This design was run with a modified .lib file in place of the original IHP SG13G2 PDK's. Gate delays, capacitances and power were changed (see the excerpt below), so these are not the results of the original IHP SG13G2. The PDK's .lef, .gds and wire RC files are unchanged.

## config.mk

```make
export PLATFORM = ihp-sg13g2
export DESIGN_NAME = axioma_dac
export DESIGN_NICKNAME = d
export VERILOG_FILES = /design/src/rtl/axioma_dac.sv
export SDC_FILE = /design/constraint.sdc
export NUM_CORES = 1
export LEC_CHECK = 0
export BUFFER_PORTS_ARGS = -buffer_cell sg13g2_buf_4
export CORE_MARGIN = 20
export CORE_UTILIZATION = 53
export DETAILED_ROUTE_END_ITERATION = 10
export LIB_FILES = /design/modified/sg13g2_stdcell_typ_1p20V_25C.lib
export PLACE_DENSITY = 0.79
export SYNTH_ARGS = -nofsm -noshare
export SYNTH_HDL_FRONTEND = slang
export SYNTH_SLANG_ARGS = --single-unit
```

## constraint.sdc

```tcl
create_clock -name clk -period 1.5 [get_ports clk]
set_input_delay 0.225 -clock clk [delete_from_list [all_inputs] [get_ports clk]]
set_output_delay 0.225 -clock clk [all_outputs]
set_load 0.03 [all_outputs]
```

## src/rtl/axioma_dac.sv

```systemverilog
`default_nettype none
// ============================================================================
// Module   : axioma_dac
// Function : 10-bit I/O-mapped DAC, sigma-delta stream or PWM (AXIOMA_DAC_PWM_EN)
// Revision : 1.0
// ============================================================================
module axioma_dac #(
    parameter logic [5:0] ADDR_DACCON  = 6'h2A,
    parameter logic [5:0] ADDR_DACL    = 6'h28,
    parameter logic [5:0] ADDR_DACH    = 6'h29,
    parameter logic [5:0] ADDR_DACCONB = 6'h2B
) (
    input  logic       clk,
    input  logic       reset,
    input  logic [5:0] io_addr,
    input  logic [7:0] io_data_in,
    output logic [7:0] io_data_out,
    input  logic       io_read,
    input  logic       io_write,
    input  logic       dac_trigger,
    output logic       dac_out,
    output logic       dac_interrupt,
    output logic [7:0] debug_state,
    output logic [9:0] debug_code
);
    typedef enum logic [1:0] {
        DISABLED  = 2'd0,
        RUN       = 2'd1,
        LOAD_WAIT = 2'd2
    } state_t;

    state_t state, state_next;

    logic        en, ate, dacif, dacie;
    logic [2:0]  ps;
    logic        dalar;
    logic [7:0]  temp;
    logic [9:0]  buffer, active, acc;
    logic [6:0]  psc;
    logic        pending, trig_q;

    logic        mode, mode_chg, wrap_ok, pwm_bit;
    logic        wr_con, wr_conb, wr_l, wr_h;
    logic        en_next, pending_next, tick, load, request;
    logic [6:0]  psc_last;
    logic [10:0] sum;

    assign wr_con  = io_write && (io_addr == ADDR_DACCON);
    assign wr_conb = io_write && (io_addr == ADDR_DACCONB);
    assign wr_l    = io_write && (io_addr == ADDR_DACL);
    assign wr_h    = io_write && (io_addr == ADDR_DACH);

    // For DACPS=7 the shift wraps to 0, so the subtraction still yields 127.
    assign psc_last = (7'd1 << ps) - 7'd1;
    assign tick     = en && (psc >= psc_last);
    assign load     = tick && pending && wrap_ok;
    assign request  = (wr_con && io_data_in[6] && (en || io_data_in[7]))
                   || (dac_trigger && !trig_q && ate && en);
    assign sum      = {1'b0, acc} + {1'b0, active};

    always_comb begin
        en_next      = en;
        pending_next = pending;
        state_next   = state;
        if (wr_con)
            en_next = io_data_in[7];
        if (load)
            pending_next = 1'b0;
        if (request)
            pending_next = 1'b1;
        if (!en_next)
            pending_next = 1'b0;

        case (state)
            DISABLED:  if (en_next) state_next = pending_next ? LOAD_WAIT : RUN;
            RUN: begin
                if (!en_next)          state_next = DISABLED;
                else if (pending_next) state_next = LOAD_WAIT;
            end
            LOAD_WAIT: begin
                if (!en_next)           state_next = DISABLED;
                else if (!pending_next) state_next = RUN;
            end
            default:   state_next = DISABLED;
        endcase
    end

`ifdef AXIOMA_DAC_PWM_EN
    logic [9:0] cnt;

    always_ff @(posedge clk or posedge reset) begin
        if (reset) begin
            mode <= 1'b0;
            cnt  <= '0;
        end else begin
            if (wr_conb)
                mode <= io_data_in[0];
            if (!en_next || mode_chg)
                cnt <= '0;
            else if (tick && mode)
                cnt <= cnt + 10'd1;
        end
    end

    assign mode_chg = wr_conb && (io_data_in[0] != mode);
    assign wrap_ok  = !mode || (cnt == 10'h3FF);
    assign pwm_bit  = (cnt < active);
`else
    assign mode     = 1'b0;
    assign mode_chg = 1'b0;
    assign wrap_ok  = 1'b1;
    assign pwm_bit  = 1'b0;
`endif

    always_ff @(posedge clk or posedge reset) begin
        if (reset) begin
            state   <= DISABLED;
            en      <= 1'b0;
            ate     <= 1'b0;
            dacif   <= 1'b0;
            dacie   <= 1'b0;
            ps      <= 3'd0;
            dalar   <= 1'b0;
            temp    <= 8'h00;
            buffer  <= '0;
            active  <= '0;
            acc     <= '0;
            psc     <= '0;
            pending <= 1'b0;
            trig_q  <= 1'b0;
            dac_out <= 1'b0;
        end else begin
            state   <= state_next;
            en      <= en_next;
            pending <= pending_next;
            trig_q  <= dac_trigger;
            if (wr_con) begin
                ate   <= io_data_in[5];
                dacie <= io_data_in[3];
                ps    <= io_data_in[2:0];
            end
            // A load in the same clk as a clear write keeps the flag set.
            if (load)
                dacif <= 1'b1;
            else if (wr_con && io_data_in[4])
                dacif <= 1'b0;
            if (wr_conb)
                dalar <= io_data_in[5];
            if (wr_h)
                temp <= io_data_in;
            if (wr_l)
                buffer <= dalar ? {temp, io_data_in[7:6]} : {temp[1:0], io_data_in};
            if (load)
                active <= buffer;
            if (!en_next || tick)
                psc <= '0;
            else
                psc <= psc + 7'd1;
            if (!en_next || mode_chg)
                acc <= '0;
            else if (tick && !mode)
                acc <= sum[9:0];
            if (!en_next)
                dac_out <= 1'b0;
            else if (tick)
                dac_out <= mode ? pwm_bit : sum[10];
        end
    end

    always_comb begin
        io_data_out = 8'h00;
        if (io_read) begin
            case (io_addr)
                ADDR_DACCON:  io_data_out = {en, pending, ate, dacif, dacie, ps};
                ADDR_DACCONB: io_data_out = {2'b00, dalar, 4'b0000, mode};
                ADDR_DACL:    io_data_out = dalar ? {buffer[1:0], 6'b000000} : buffer[7:0];
                ADDR_DACH:    io_data_out = dalar ? buffer[9:2] : {6'b000000, buffer[9:8]};
                default:      io_data_out = 8'h00;
            endcase
        end
    end

    assign dac_interrupt = dacif && dacie;
    assign debug_state   = {state, en, pending, mode, 3'b000};
    assign debug_code    = active;

endmodule
`default_nettype wire

```

## ihp-sg13g2_excerpts/config.mk

```make
# Some lines of ihp-sg13g2/config.mk
# A value set with ?= is a default, which the design's own settings replace.
export DONT_USE_CELLS += \
sg13g2_lgcp_1 \
sg13g2_sighold \
sg13g2_slgcp_1 \
sg13g2_dfrbp_2
export CORE_MARGIN ?= 17.5
export PLACE_DENSITY ?= 0.65
export MIN_ROUTING_LAYER    ?= Metal2
export MAX_ROUTING_LAYER    ?= Metal5
```

## ihp-sg13g2_excerpts/tech.lef

```lef
# Some lines of ihp-sg13g2/lef/sg13g2_tech.lef
LAYER Metal1
  TYPE ROUTING ;
  DIRECTION HORIZONTAL ;
  PITCH 0.42 ;
  WIDTH 0.16 ;
END Metal1
LAYER Metal2
  TYPE ROUTING ;
  DIRECTION VERTICAL ;
  PITCH 0.48 ;
  WIDTH 0.20 ;
END Metal2
LAYER Metal3
  TYPE ROUTING ;
  DIRECTION HORIZONTAL ;
  PITCH 0.42 ;
  WIDTH 0.20 ;
END Metal3
LAYER Metal4
  TYPE ROUTING ;
  DIRECTION VERTICAL ;
  PITCH 0.48 ;
  WIDTH 0.20 ;
END Metal4
LAYER Metal5
  TYPE ROUTING ;
  DIRECTION HORIZONTAL ;
  PITCH 0.42 ;
  WIDTH 0.20 ;
END Metal5
# Some lines of ihp-sg13g2/lef/sg13g2_stdcell.lef
SITE CoreSite
  CLASS CORE ;
  SIZE 0.48 BY 3.78 ;
END CoreSite
```

## ihp-sg13g2_excerpts/setRC.tcl

```tcl
# Some lines of ihp-sg13g2/setRC.tcl
# kohm/um and pF/um, for estimates until the routed wires are extracted.
set_layer_rc -layer Metal2 -resistance 2.53519E-03 -capacitance 1.69121E-04
set_layer_rc -layer Metal3 -resistance 1.54329E-03 -capacitance 1.82832E-04
set_layer_rc -layer Metal4 -resistance 6.31424E-04 -capacitance 1.66454E-04
set_layer_rc -layer Metal5 -resistance 6.84051E-04 -capacitance 8.57431E-05
set_wire_rc -signal -resistance 2.07259E-03 -capacitance 1.73072E-04
set_wire_rc -clock -resistance 2.48603E-03 -capacitance 1.44812E-04
```

## ihp-sg13g2_excerpts/modified/cells.lib

```liberty
/* Modified .lib (not the original IHP SG13G2 values) */
/* An excerpt, not the whole library; the values are the modified ones that the flow read. It holds,
   for a selection of cell families, the type with the most total area after synthesis. It also
   covers part of the worst setup path after layout. Some of that path's arcs have their delay
   table, with only the index points near the path's slews and loads. Where several tables fit an
   arc's edges, the slowest sets its delay; tables that set no delay on this path are left out. The
   other tables are samples, cut to their first index points. Everything else is left out. */
/* /design/modified/sg13g2_stdcell_typ_1p20V_25C.lib (modified) */
library (sg13g2_stdcell_typ_1p20V_25C) {
  delay_model : table_lookup;
  capacitive_load_unit (1,pf);
  leakage_power_unit : "1pW";
  time_unit : "1ns";
  voltage_unit : "1V";
  nom_voltage : 1.2;
  power_lut_template (POWER_7x7ds1) {
    variable_1 : input_transition_time;
    variable_2 : total_output_net_capacitance;
  }
  lu_table_template (TIMING_DELAY_7x7ds1) {
    variable_1 : input_net_transition;
    variable_2 : total_output_net_capacitance;
  }
  power_lut_template (passive_POWER_7x1ds1) {
    variable_1 : input_transition_time;
  }
  cell (sg13g2_a21o_1) {
    area : 12.7008;
    pin (X) {
      direction : "output";
      function : "((A1*A2)+B1)";
      max_capacitance : 0.3;
      timing () {
        related_pin : "B1";
        timing_sense : positive_unate;
        timing_type : combinational;
        when : "(A1 * !A2)";
        cell_rise (TIMING_DELAY_7x7ds1) {
          index_1 ("0.0186, 0.0966");
          index_2 ("0.001, 0.0234");
          values ( \
            "0.0391415, 0.0881947", \
            "0.064342, 0.11455" \
          );
        }
      }
    }
    pin (A1) {
      direction : "input";
      capacitance : 0.0034785;
    }
    pin (A2) {
      direction : "input";
      capacitance : 0.0035934;
    }
    pin (B1) {
      direction : "input";
      capacitance : 0.00336849;
    }
  }
  cell (sg13g2_a21oi_1) {
    area : 9.072;
    cell_leakage_power : 121.346;
    pin (Y) {
      direction : "output";
      function : "!((A1*A2)+B1)";
      max_capacitance : 0.3;
    }
    pin (A1) {
      direction : "input";
      capacitance : 0.00385782;
    }
    pin (A2) {
      direction : "input";
      capacitance : 0.00390335;
    }
    pin (B1) {
      direction : "input";
      capacitance : 0.00368421;
    }
  }
  cell (sg13g2_a22oi_1) {
    area : 10.8486;
    pin (Y) {
      direction : "output";
      function : "!((A1*A2)+(B1*B2))";
      max_capacitance : 0.3;
      timing () {
        related_pin : "A2";
        timing_sense : negative_unate;
        timing_type : combinational;
        when : "(A1 * B1)";
        cell_rise (TIMING_DELAY_7x7ds1) {
          index_1 ("0.0966, 0.174");
          index_2 ("0.001, 0.0234, 0.039");
          values ( \
            "0.0676635, 0.167204, 0.233822", \
            "0.081582, 0.188188, 0.255301" \
          );
        }
      }
    }
    pin (A1) {
      direction : "input";
      capacitance : 0.00397262;
    }
    pin (A2) {
      direction : "input";
      capacitance : 0.00396248;
    }
    pin (B1) {
      direction : "input";
      capacitance : 0.00388847;
    }
    pin (B2) {
      direction : "input";
      capacitance : 0.0038597;
    }
  }
  cell (sg13g2_and2_1) {
    area : 9.072;
    cell_leakage_power : 273.844;
    pin (X) {
      direction : "output";
      function : "(A*B)";
      max_capacitance : 0.3;
    }
    pin (A) {
      direction : "input";
      capacitance : 0.00300022;
    }
    pin (B) {
      direction : "input";
      capacitance : 0.00299262;
    }
  }
  cell (sg13g2_and4_2) {
    area : 16.3296;
    pin (X) {
      direction : "output";
      function : "(A*B*C*D)";
      max_capacitance : 0.6;
      timing () {
        related_pin : "C";
        timing_sense : positive_unate;
        timing_type : combinational;
        cell_rise (TIMING_DELAY_7x7ds1) {
          index_1 ("0.0186, 0.0966, 0.174");
          index_2 ("0.001, 0.0468");
          values ( \
            "0.169025, 0.270694", \
            "0.198896, 0.301315", \
            "0.223027, 0.326631" \
          );
        }
      }
    }
    pin (A) {
      direction : "input";
      capacitance : 0.00280093;
    }
    pin (B) {
      direction : "input";
      capacitance : 0.00294124;
    }
    pin (C) {
      direction : "input";
      capacitance : 0.00293866;
    }
    pin (D) {
      direction : "input";
      capacitance : 0.00294658;
    }
  }
  cell (sg13g2_buf_1) {
    area : 7.2576;
    cell_leakage_power : 132.38;
    pin (X) {
      direction : "output";
      function : "A";
      max_capacitance : 0.3;
      timing () {
        related_pin : "A";
        timing_sense : positive_unate;
        timing_type : combinational;
        cell_fall (TIMING_DELAY_7x7ds1) {
          index_1 ("0.0186, 0.0966");
          index_2 ("0.0234, 0.039, 0.0648");
          values ( \
            "0.072287, 0.0956586, 0.134113", \
            "0.0952311, 0.118647, 0.157132" \
          );
        }
      }
    }
    pin (A) {
      direction : "input";
      capacitance : 0.00264817;
    }
  }
  cell (sg13g2_dfrbpq_1) {
    area : 48.9888;
    cell_leakage_power : 990.401;
    pin (Q) {
      direction : "output";
      function : "IQ";
      max_capacitance : 0.3;
      timing () {
        related_pin : "CLK";
        timing_sense : non_unate;
        timing_type : rising_edge;
        cell_rise (TIMING_DELAY_7x7ds1) {
          index_1 ("0.0186, 0.0966");
          index_2 ("0.0234, 0.039, 0.0648");
          values ( \
            "0.212694, 0.254277, 0.323272", \
            "0.249314, 0.291009, 0.35966" \
          );
        }
      }
    }
    pin (CLK) {
      direction : "input";
      capacitance : 0.00312974;
      internal_power () {
        rise_power (passive_POWER_7x1ds1) {
          index_1 ("0.0186, 0.0966, 0.174");
          values ( \
            "0.0055234, 0.00533025, 0.00534345" \
          );
        }
      }
    }
    pin (D) {
      direction : "input";
      capacitance : 0.00160417;
    }
    pin (RESET_B) {
      direction : "input";
      capacitance : 0.00574793;
    }
    ff (IQ,IQN) {
      clear : "RESET_B'";
      clocked_on : "CLK";
      next_state : "D";
    }
  }
  cell (sg13g2_inv_1) {
    area : 5.4432;
    cell_leakage_power : 99.5451;
    pin (Y) {
      direction : "output";
      function : "!(A)";
      max_capacitance : 0.3;
      timing () {
        related_pin : "A";
        timing_sense : negative_unate;
        timing_type : combinational;
        cell_rise (TIMING_DELAY_7x7ds1) {
          index_1 ("0.0186, 0.0966");
          index_2 ("0.001, 0.0234, 0.039");
          values ( \
            "0.0189195, 0.0781051, 0.117886", \
            "0.0366467, 0.117189, 0.158555" \
          );
        }
      }
    }
    pin (A) {
      direction : "input";
      capacitance : 0.00283878;
    }
  }
  cell (sg13g2_mux2_1) {
    area : 18.144;
    cell_leakage_power : 371.972;
    pin (X) {
      direction : "output";
      function : "(!S*A0)+(S*A1)";
      max_capacitance : 0.3;
      timing () {
        related_pin : "S";
        timing_sense : negative_unate;
        timing_type : combinational;
        when : "(A0 * !A1)";
        cell_rise (TIMING_DELAY_7x7ds1) {
          index_1 ("0.0966, 0.174");
          index_2 ("0.001, 0.0234, 0.039");
          values ( \
            "0.130999, 0.192024, 0.230477", \
            "0.149224, 0.210226, 0.24861" \
          );
        }
      }
      internal_power () {
        related_pin : "S";
        rise_power (POWER_7x7ds1) {
          index_1 ("0.0186, 0.0966, 0.174");
          index_2 ("0.001, 0.0234, 0.039");
          values ( \
            "0.00453838, 0.00472868, 0.00474243", \
            "0.00449272, 0.00467336, 0.00470256", \
            "0.00447712, 0.00462236, 0.00465316" \
          );
        }
      }
    }
    pin (A0) {
      direction : "input";
      capacitance : 0.00316983;
    }
    pin (A1) {
      direction : "input";
      capacitance : 0.00328846;
    }
    pin (S) {
      direction : "input";
      capacitance : 0.00575735;
    }
  }
  cell (sg13g2_nand2_1) {
    area : 7.2576;
    cell_leakage_power : 133.243;
    pin (Y) {
      direction : "output";
      function : "!(A*B)";
      max_capacitance : 0.3;
    }
    pin (A) {
      direction : "input";
      capacitance : 0.00294365;
    }
    pin (B) {
      direction : "input";
      capacitance : 0.00303768;
    }
  }
  cell (sg13g2_nand2_2) {
    area : 10.8864;
    pin (Y) {
      direction : "output";
      function : "!(A*B)";
      max_capacitance : 0.6;
      timing () {
        related_pin : "B";
        timing_sense : negative_unate;
        timing_type : combinational;
        cell_fall (TIMING_DELAY_7x7ds1) {
          index_1 ("0.0186, 0.0966");
          index_2 ("0.001, 0.0468");
          values ( \
            "0.0241487, 0.0958932", \
            "0.041296, 0.12251" \
          );
        }
      }
    }
    pin (A) {
      direction : "input";
      capacitance : 0.00570345;
    }
    pin (B) {
      direction : "input";
      capacitance : 0.00582739;
    }
  }
  cell (sg13g2_nor2_1) {
    area : 7.2576;
    cell_leakage_power : 165.847;
    pin (Y) {
      direction : "output";
      function : "!(A+B)";
      max_capacitance : 0.3;
      timing () {
        related_pin : "A";
        timing_sense : negative_unate;
        timing_type : combinational;
        cell_rise (TIMING_DELAY_7x7ds1) {
          index_1 ("0.0186, 0.0966");
          index_2 ("0.001, 0.0234");
          values ( \
            "0.0230713, 0.0951044", \
            "0.0360858, 0.112222" \
          );
        }
      }
    }
    pin (A) {
      direction : "input";
      capacitance : 0.00310149;
    }
    pin (B) {
      direction : "input";
      capacitance : 0.00297744;
    }
  }
  cell (sg13g2_o21ai_1) {
    area : 9.072;
    cell_leakage_power : 170.964;
    pin (Y) {
      direction : "output";
      function : "!((A1+A2)*B1)";
      max_capacitance : 0.3;
      timing () {
        related_pin : "A1";
        timing_sense : negative_unate;
        timing_type : combinational;
        cell_rise (TIMING_DELAY_7x7ds1) {
          index_1 ("0.0186, 0.0966");
          index_2 ("0.001, 0.0234");
          values ( \
            "0.046789, 0.156539", \
            "0.0667438, 0.179222" \
          );
        }
      }
      internal_power () {
        related_pin : "B1";
        rise_power (POWER_7x7ds1) {
          index_1 ("0.0186, 0.0966, 0.174");
          index_2 ("0.001, 0.0234");
          values ( \
            "0.00119104, 0.00155222", \
            "0.00108318, 0.00138622", \
            "0.00118746, 0.00128449" \
          );
        }
      }
    }
    pin (A1) {
      direction : "input";
      capacitance : 0.00397843;
    }
    pin (A2) {
      direction : "input";
      capacitance : 0.00394191;
    }
    pin (B1) {
      direction : "input";
      capacitance : 0.00378736;
    }
  }
  cell (sg13g2_or3_1) {
    area : 12.7008;
    cell_leakage_power : 197.515;
    pin (X) {
      direction : "output";
      function : "(A+B+C)";
      max_capacitance : 0.3;
      timing () {
        related_pin : "A";
        timing_sense : positive_unate;
        timing_type : combinational;
        cell_rise (TIMING_DELAY_7x7ds1) {
          index_1 ("0.0186, 0.0966, 0.174");
          index_2 ("0.001, 0.0234");
          values ( \
            "0.0568096, 0.116333", \
            "0.092789, 0.15266", \
            "0.11725, 0.178082" \
          );
        }
      }
    }
    pin (A) {
      direction : "input";
      capacitance : 0.00339844;
    }
    pin (B) {
      direction : "input";
      capacitance : 0.0033112;
    }
    pin (C) {
      direction : "input";
      capacitance : 0.00314803;
    }
  }
  cell (sg13g2_tielo) {
    area : 7.2576;
    cell_leakage_power : 103.548;
    pin (L_LO) {
      direction : "output";
      function : "0";
    }
  }
  cell (sg13g2_xor2_1) {
    area : 14.5152;
    cell_leakage_power : 229.173;
    pin (X) {
      direction : "output";
      function : "(A^B)";
      max_capacitance : 0.3;
      timing () {
        related_pin : "A";
        timing_sense : non_unate;
        timing_type : combinational;
        cell_rise (TIMING_DELAY_7x7ds1) {
          index_1 ("0.0186, 0.0966");
          index_2 ("0.001, 0.0234");
          values ( \
            "0.0346485, 0.112494", \
            "0.0515304, 0.132023" \
          );
        }
      }
    }
    pin (A) {
      direction : "input";
      capacitance : 0.0064347;
    }
    pin (B) {
      direction : "input";
      capacitance : 0.00575188;
    }
  }
}
```

# results with the modified .lib
# After elaboration in Yosys (flattened, before gate mapping)
# Cells that the tools add are included.
# classes
n_addsub,3
n_lt_le_gt_ge,1
eq_ne,10
n_shift,1
mux,23
n_reduce_logical,21
# ops
cell,n
$pmux W8 S4,1
$mux W10,3
$eq A6 B6 Y1 const B,4
$mux W8,3
$logic_and A1 B1 Y1,13
$mux W2,6
$add A10 B10 Y11,1
$mux W1,8
$add A7 B1 Y7 const B,1
$ge A7 B7 Y1,1
$mux W7,1
$shl A1 B3 Y7 const A,1
$sub A7 B1 Y7 const B,1
$ne A3 B3 Y1 const B,2
$pmux W2 S3,1
$logic_or A1 B1 Y1,3
$reduce_and A3 Y1,1
$eq A2 B1 Y1 const B,1
$eq A2 B2 Y1 const B,1
$logic_not A1 Y1,2
$logic_not A2 Y1,1
$ne A2 B1 Y1 const B,1
$ne A2 B2 Y1 const B,1
$reduce_bool A2 Y1,1
# totals
ff_bits,58
input_bits,19
output_inout_bits,28
wordCells,74

# Depth between registers and ports, before layout
# logic_depth
depth_word,11
mapped_depth,10

# Least setup slack after synthesis
# OpenSTA, ideal clock, no wires.
# synth_path
path_kind,input to register
start,input port io_addr[5]
end,register dac_out
setup_time_ps,112
arrival_ps,1015
required_ps,1388
path_slack_ps,374
cell_stages,10
path_cell_list,nor2b_1 > and4_1 > buf_4 > nand3_1 > and2_1 > inv_2 > buf_4 > nand2_1 > a221oi_1 > nand3b_1
# synth_between
elab_chain_len,4
word_cells_on_any_way,5
classes_between,eq/ne: 2; mux: 2; reduce/logical: 1
# synth_lines
element,line,rtl
start: declaration,15,"input logic [5:0] io_addr,"
$eq A6 B6 Y1 (*),48,assign wr_con = io_write && (io_addr == ADDR_DACCON);
$logic_and A1 B1 Y1 (*),48,
$mux W1 (*),65,if (wr_con)
via en_next,44,"logic en_next, pending_next, tick, load, request;"
$ne A2 B1 Y1 (no source line) or $mux W1 (tied branches),--,
end signal: assignment,166,dac_out <= mode ? pwm_bit : sum[10];
end: declaration,21,"output logic dac_out,"
# Mark *: on every way through the listed nets, which the timed path passes. The rest lies on a longest branch.
# A chain may end at the register's enable or synchronous reset.

# Worst setup path after layout
# layout_path
start,register psc[0]
end,register active[3] (netlist: debug_code[3])
# layout_between
elab_chain_len,3
# layout_lines
element,line,rtl
start: declaration,39,logic [6:0] psc;
start signal: assignment,158,psc <= psc + 7'd1;
$ge A7 B7 Y1,55,assign tick = en && (psc >= psc_last);
$logic_and A1 B1 Y1,55,
$logic_and A1 B1 Y1,56,assign load = tick && pending && wrap_ok;
end signal: assignment,154,active <= buffer;
end: declaration,38,"logic [9:0] buffer, active, acc;"
# No other way between the ends.

# Cells and area after synthesis, for the excerpt's cell types
# synth_cells_by_type
cell_type,n,total_area_um2
dfrbpq_1,58,2841.4
mux2_1,27,489.9
o21ai_1,32,290.3
a21oi_1,31,281.2
nand2_1,36,261.3
nor2_1,31,225.0
xor2_1,10,145.2
a22oi_1,11,119.3
buf_1,15,108.9
inv_1,17,92.5
and2_1,10,90.7
a21o_1,5,63.5
or3_1,4,50.8
nand2_2,2,21.8
and4_2,1,16.3
tielo,1,7.3
other types (17),93,994.3
total,384,6099.6

# Cell delays on the worst setup path of the routed design
# Extracted parasitics: loads include the wires, and delays are computed at the effective capacitance, not at the whole load.
# layout_launch
path_kind,register to register
launch_clock_arrival_ns,0.2214
# layout_arcs
cell_type,pins,edges,input_wire_delay_ns,in_slew_ns,output_load_pF,arc_delay_ns,t_out_ns
dfrbpq_1,CLK->Q,rise->rise,0.0000,0.0189,0.0252,0.2175,0.4388
and4_2,C->X,rise->rise,0.0002,0.1038,0.0181,0.2395,0.6785
a21o_1,B1->X,rise->rise,0.0001,0.0718,0.0041,0.0633,0.7419
nand3_1,C->Y,rise->fall,0.0000,0.0241,0.0151,0.1038,0.8458
a22oi_1,A2->Y,fall->rise,0.0002,0.1032,0.0108,0.1128,0.9588
and2_2,A->X,rise->rise,0.0001,0.0936,0.0272,0.1669,1.1258
nand2_2,B->Y,rise->fall,0.0002,0.0740,0.0235,0.0747,1.2007
buf_1,A->X,fall->fall,0.0003,0.0693,0.0541,0.1325,1.3334
mux2_1,S->X,fall->rise,0.0005,0.1150,0.0059,0.1487,1.4826
# layout_path_end
arrival_ns,1.4826
required_ns,1.6047
path_slack_ns,0.1221

# results with the modified .lib
==> out/qor.csv <==
stage,metric,value,unit
min_path,min_from,dac_trigger,
synth,syn_area,6100,sq um
worst_setup_path,crit_path_start_kind,register,
sta,tns,0,ns
route,routed_wl,12.1,mm
synth,ys_seq_elements,58,
route,vias,3022,
worst_setup_path,rr_startpoint,psc[0]$_DFF_PP0_,
route,drt.antenna.violating_nets,0,
sta,fin_worst_skew,0.00310,ns
clock_tree,clock_latency,0.22,ns
die,fp-row-count,27,
clock_tree,cts_setup_buffers,0,
worst_setup_path,reg2reg_depth,8,
sta,period_needed,1.38,ns
final_layout,final_common_cell,dfrbpq_1,
sta,worstMarginPinSlew,0.222,ns
placed_design,dpl.hpwl,9.44,mm
global_route,grtUsageTotal,7.95,%
clock_tree,hold_buffers,0,
synth,yosysTopAreaCell,dfrbpq_1,
global_route,grt_pass1_vias,2950,
final_layout,drive_gt1_share,15.3,%
sta,setup_violations,0,
sta,fmax,0.726,GHz
synth,syn_inst,384,
die,die_y,147,um
die,initial_core_util,55.8,%
clock_tree,cts_tree,built,
die,io_pins,47,
global_route,grt_first_pass_wirelength,19.2,mm
die,die_area,21700,sq um
sta,setup_slack,0.122,ns
final_layout,insertedDiodeCount,0,
worst_setup_path,critPathArrivalTime,1.48,ns
route,drt-initial-drc-count,177,
route,wl_per_cell,26.2,um
sta,finalMaxSlewViolations,0,
global_route,overflow,0,
clock_tree,cts-resized-gates,0,
power,vdd_drop_max,3790,uV
synth,netlist.area_leader.share,46.6,%
clock_tree,clkTransAtPathRegs,0.02,ns
synth,yosys_warnings,1,
worst_setup_path,worstSetupPathType,register to register,
clock_tree,clock_sinks,58,
run_status,status,"complete, but fails checks",
worst_setup_path,critPathLaunch,psc[0]$_DFF_PP0_,
synth,syn_area_per_cell,15.9,sq um
power,p_leak,462,nW
final_layout,layout_common_cells,"dfrbpq_1, buf_4, nand2_1, o21ai_1",
sta,finalCritPeriodShare,91.9,%
clock_tree,cts.path.max_buffers,2,
placed_design,gp_congestion,0.513,
global_route,antenna_found_initial,0,
route,drt-vias-per-instance,6.51,
worst_setup_path,cp-endpoint,debug_code[3]$_DFFE_PP0P_,
global_route,grt_max_degree,17,
worst_setup_path,r2r_end,debug_code[3]$_DFFE_PP0P_,
synth,ys_seq_area_share,46.6,%
min_path,hp-class,input port to register,
route,drc_errors,0,
clock_tree,cts-root-buf,buf_4,
sta,drv_fanout,1,
sta,hold_viol,0,
sta,rsz0062_at_grt,no,
die,die_w,147,um
worst_setup_path,cp.required,1.60,ns
final_layout,fillCellCount,571,
route,drt-pass1-iter-count,4,
run_status,violations,fanout limit,
placed_design,pre_cts_slack,0.145,ns
synth,synthTopCellsByArea,"dfrbpq_1, mux2_1, o21ai_1",
sta,slew_headroom,91.1,%
final_layout,fin_nets,479,
placed_design,port_buffers,42,
die,coreArea,10900,sq um
clock_tree,h-tree-depth,4,
die,tap_cells,0,
worst_setup_path,endpoint_kind,register,
worst_setup_path,rrSetupSlack,0.12,ns
min_path,hold_depth,1,
worst_setup_path,critPathMaxFanout,8,
job,cap_violations,0,
power,p_per_area,466,nW/um^2
synth,yosysUniqueCellTypes,33,
clock_tree,cts_made_buffers,17,
final_layout,area_delta_synth_final,18.6,%
-- synthesized netlist by cell type --
cell type and count:
buf_8 1, nor2_1 31, or2_1 4, buf_2 2
xnor2_1 6, inv_2 1, tielo 1, and2_2 1
or3_1 4, buf_4 2, dfrbpq_1 58, nand4_1 6
and4_2 1, nand3b_1 4, and4_1 3, nand2b_1 9
a22oi_1 11, o21ai_1 32, and2_1 10, nand3_1 18
nor4_1 4, nor3_1 8, xor2_1 10, a221oi_1 7
nand2_1 36, nor2b_1 16, mux2_1 27, a21oi_1 31
a21o_1 5, nand2_2 2, buf_1 15, or4_1 1
inv_1 17
-- metal layers --
layer	up-vias	GRT usage, %	wire (um)	share of wire, %
Metal2	1354	21.1	6200	51
Metal5	-	0	58	0.48
Metal3	118	11.7	5130	42
Metal1	1541	-	-	-
Metal4	9	0.257	752	6.2
-- metrics by stage --
step	instance area (sq um)	std cells	total power [mW]	util [%]	hold WS [ns]
after detailed placement	6790	441	2.09	62.1	0.250
after global routing	7230	464	3.56	66.2	0.0528
after global placement	6790	441	2.06	62.1	0.247
final	7230	464	3.37	66.2	0.0764
after CTS	7230	464	3.39	66.2	0.0630
after floorplan	6120	387	1.82	-	0.237
-- worst max-delay path, cell delays in order (launching register included) --
cell and delay [ns]:
dfrbpq_1 0.22, and4_2 0.24, a21o_1 0.06, nand3_1 0.10, a22oi_1 0.11, and2_2 0.17, nand2_2 0.07, buf_1 0.13
mux2_1 0.15
-- worst min-delay path by stage --
stage	to
3_3_place_gp	temp[7]$_DFFE_PP0P_
4_1_cts	trig_q$_DFF_PP0_
3_5_place_dp	temp[4]$_DFFE_PP0P_
6_report	trig_q$_DFF_PP0_
5_1_grt	trig_q$_DFF_PP0_
2_1_floorplan	temp[4]$_DFFE_PP0P_
-- registers in the layout, summed over array words and instances (netlist names) --
name	count
acc	10
buffer	10
debug_code	10
temp	8
psc	7
ps	3
state	2
ate	1
dac_out	1
dacie	1
dacif	1
dalar	1
en	1
pending	1
trig_q	1
-- logic make-up after synthesis --
group,after synthesis,synth area share [%]
other,1,0.119
buffers and inverters,38,4.58
XOR/XNOR,16,3.81
flip-flops,58,46.6
AND/OR/NAND/NOR,158,22.8
AO/OA/AOI/OAI,86,14.0
multiplexers,27,8.03
-- cell type report --
class | instances | area [sq um] | share of cell area [%]
multi-input combinational | 287 | 2970 | 41.1
sequential | 58 | 2840 | 39.3
timing repair buffer | 74 | 844 | 11.7
clock buffer | 23 | 446 | 6.17
inverter | 18 | 99.8 | 1.38
tie | 4 | 29.0 | 0.401
-- power by group --
group          switching [mW]  internal (mW)
Sequential              0.179           1.20
Clock                   0.485          0.793
Combinational           0.461          0.251
Note: power is estimated with default switching activity, not from simulation.
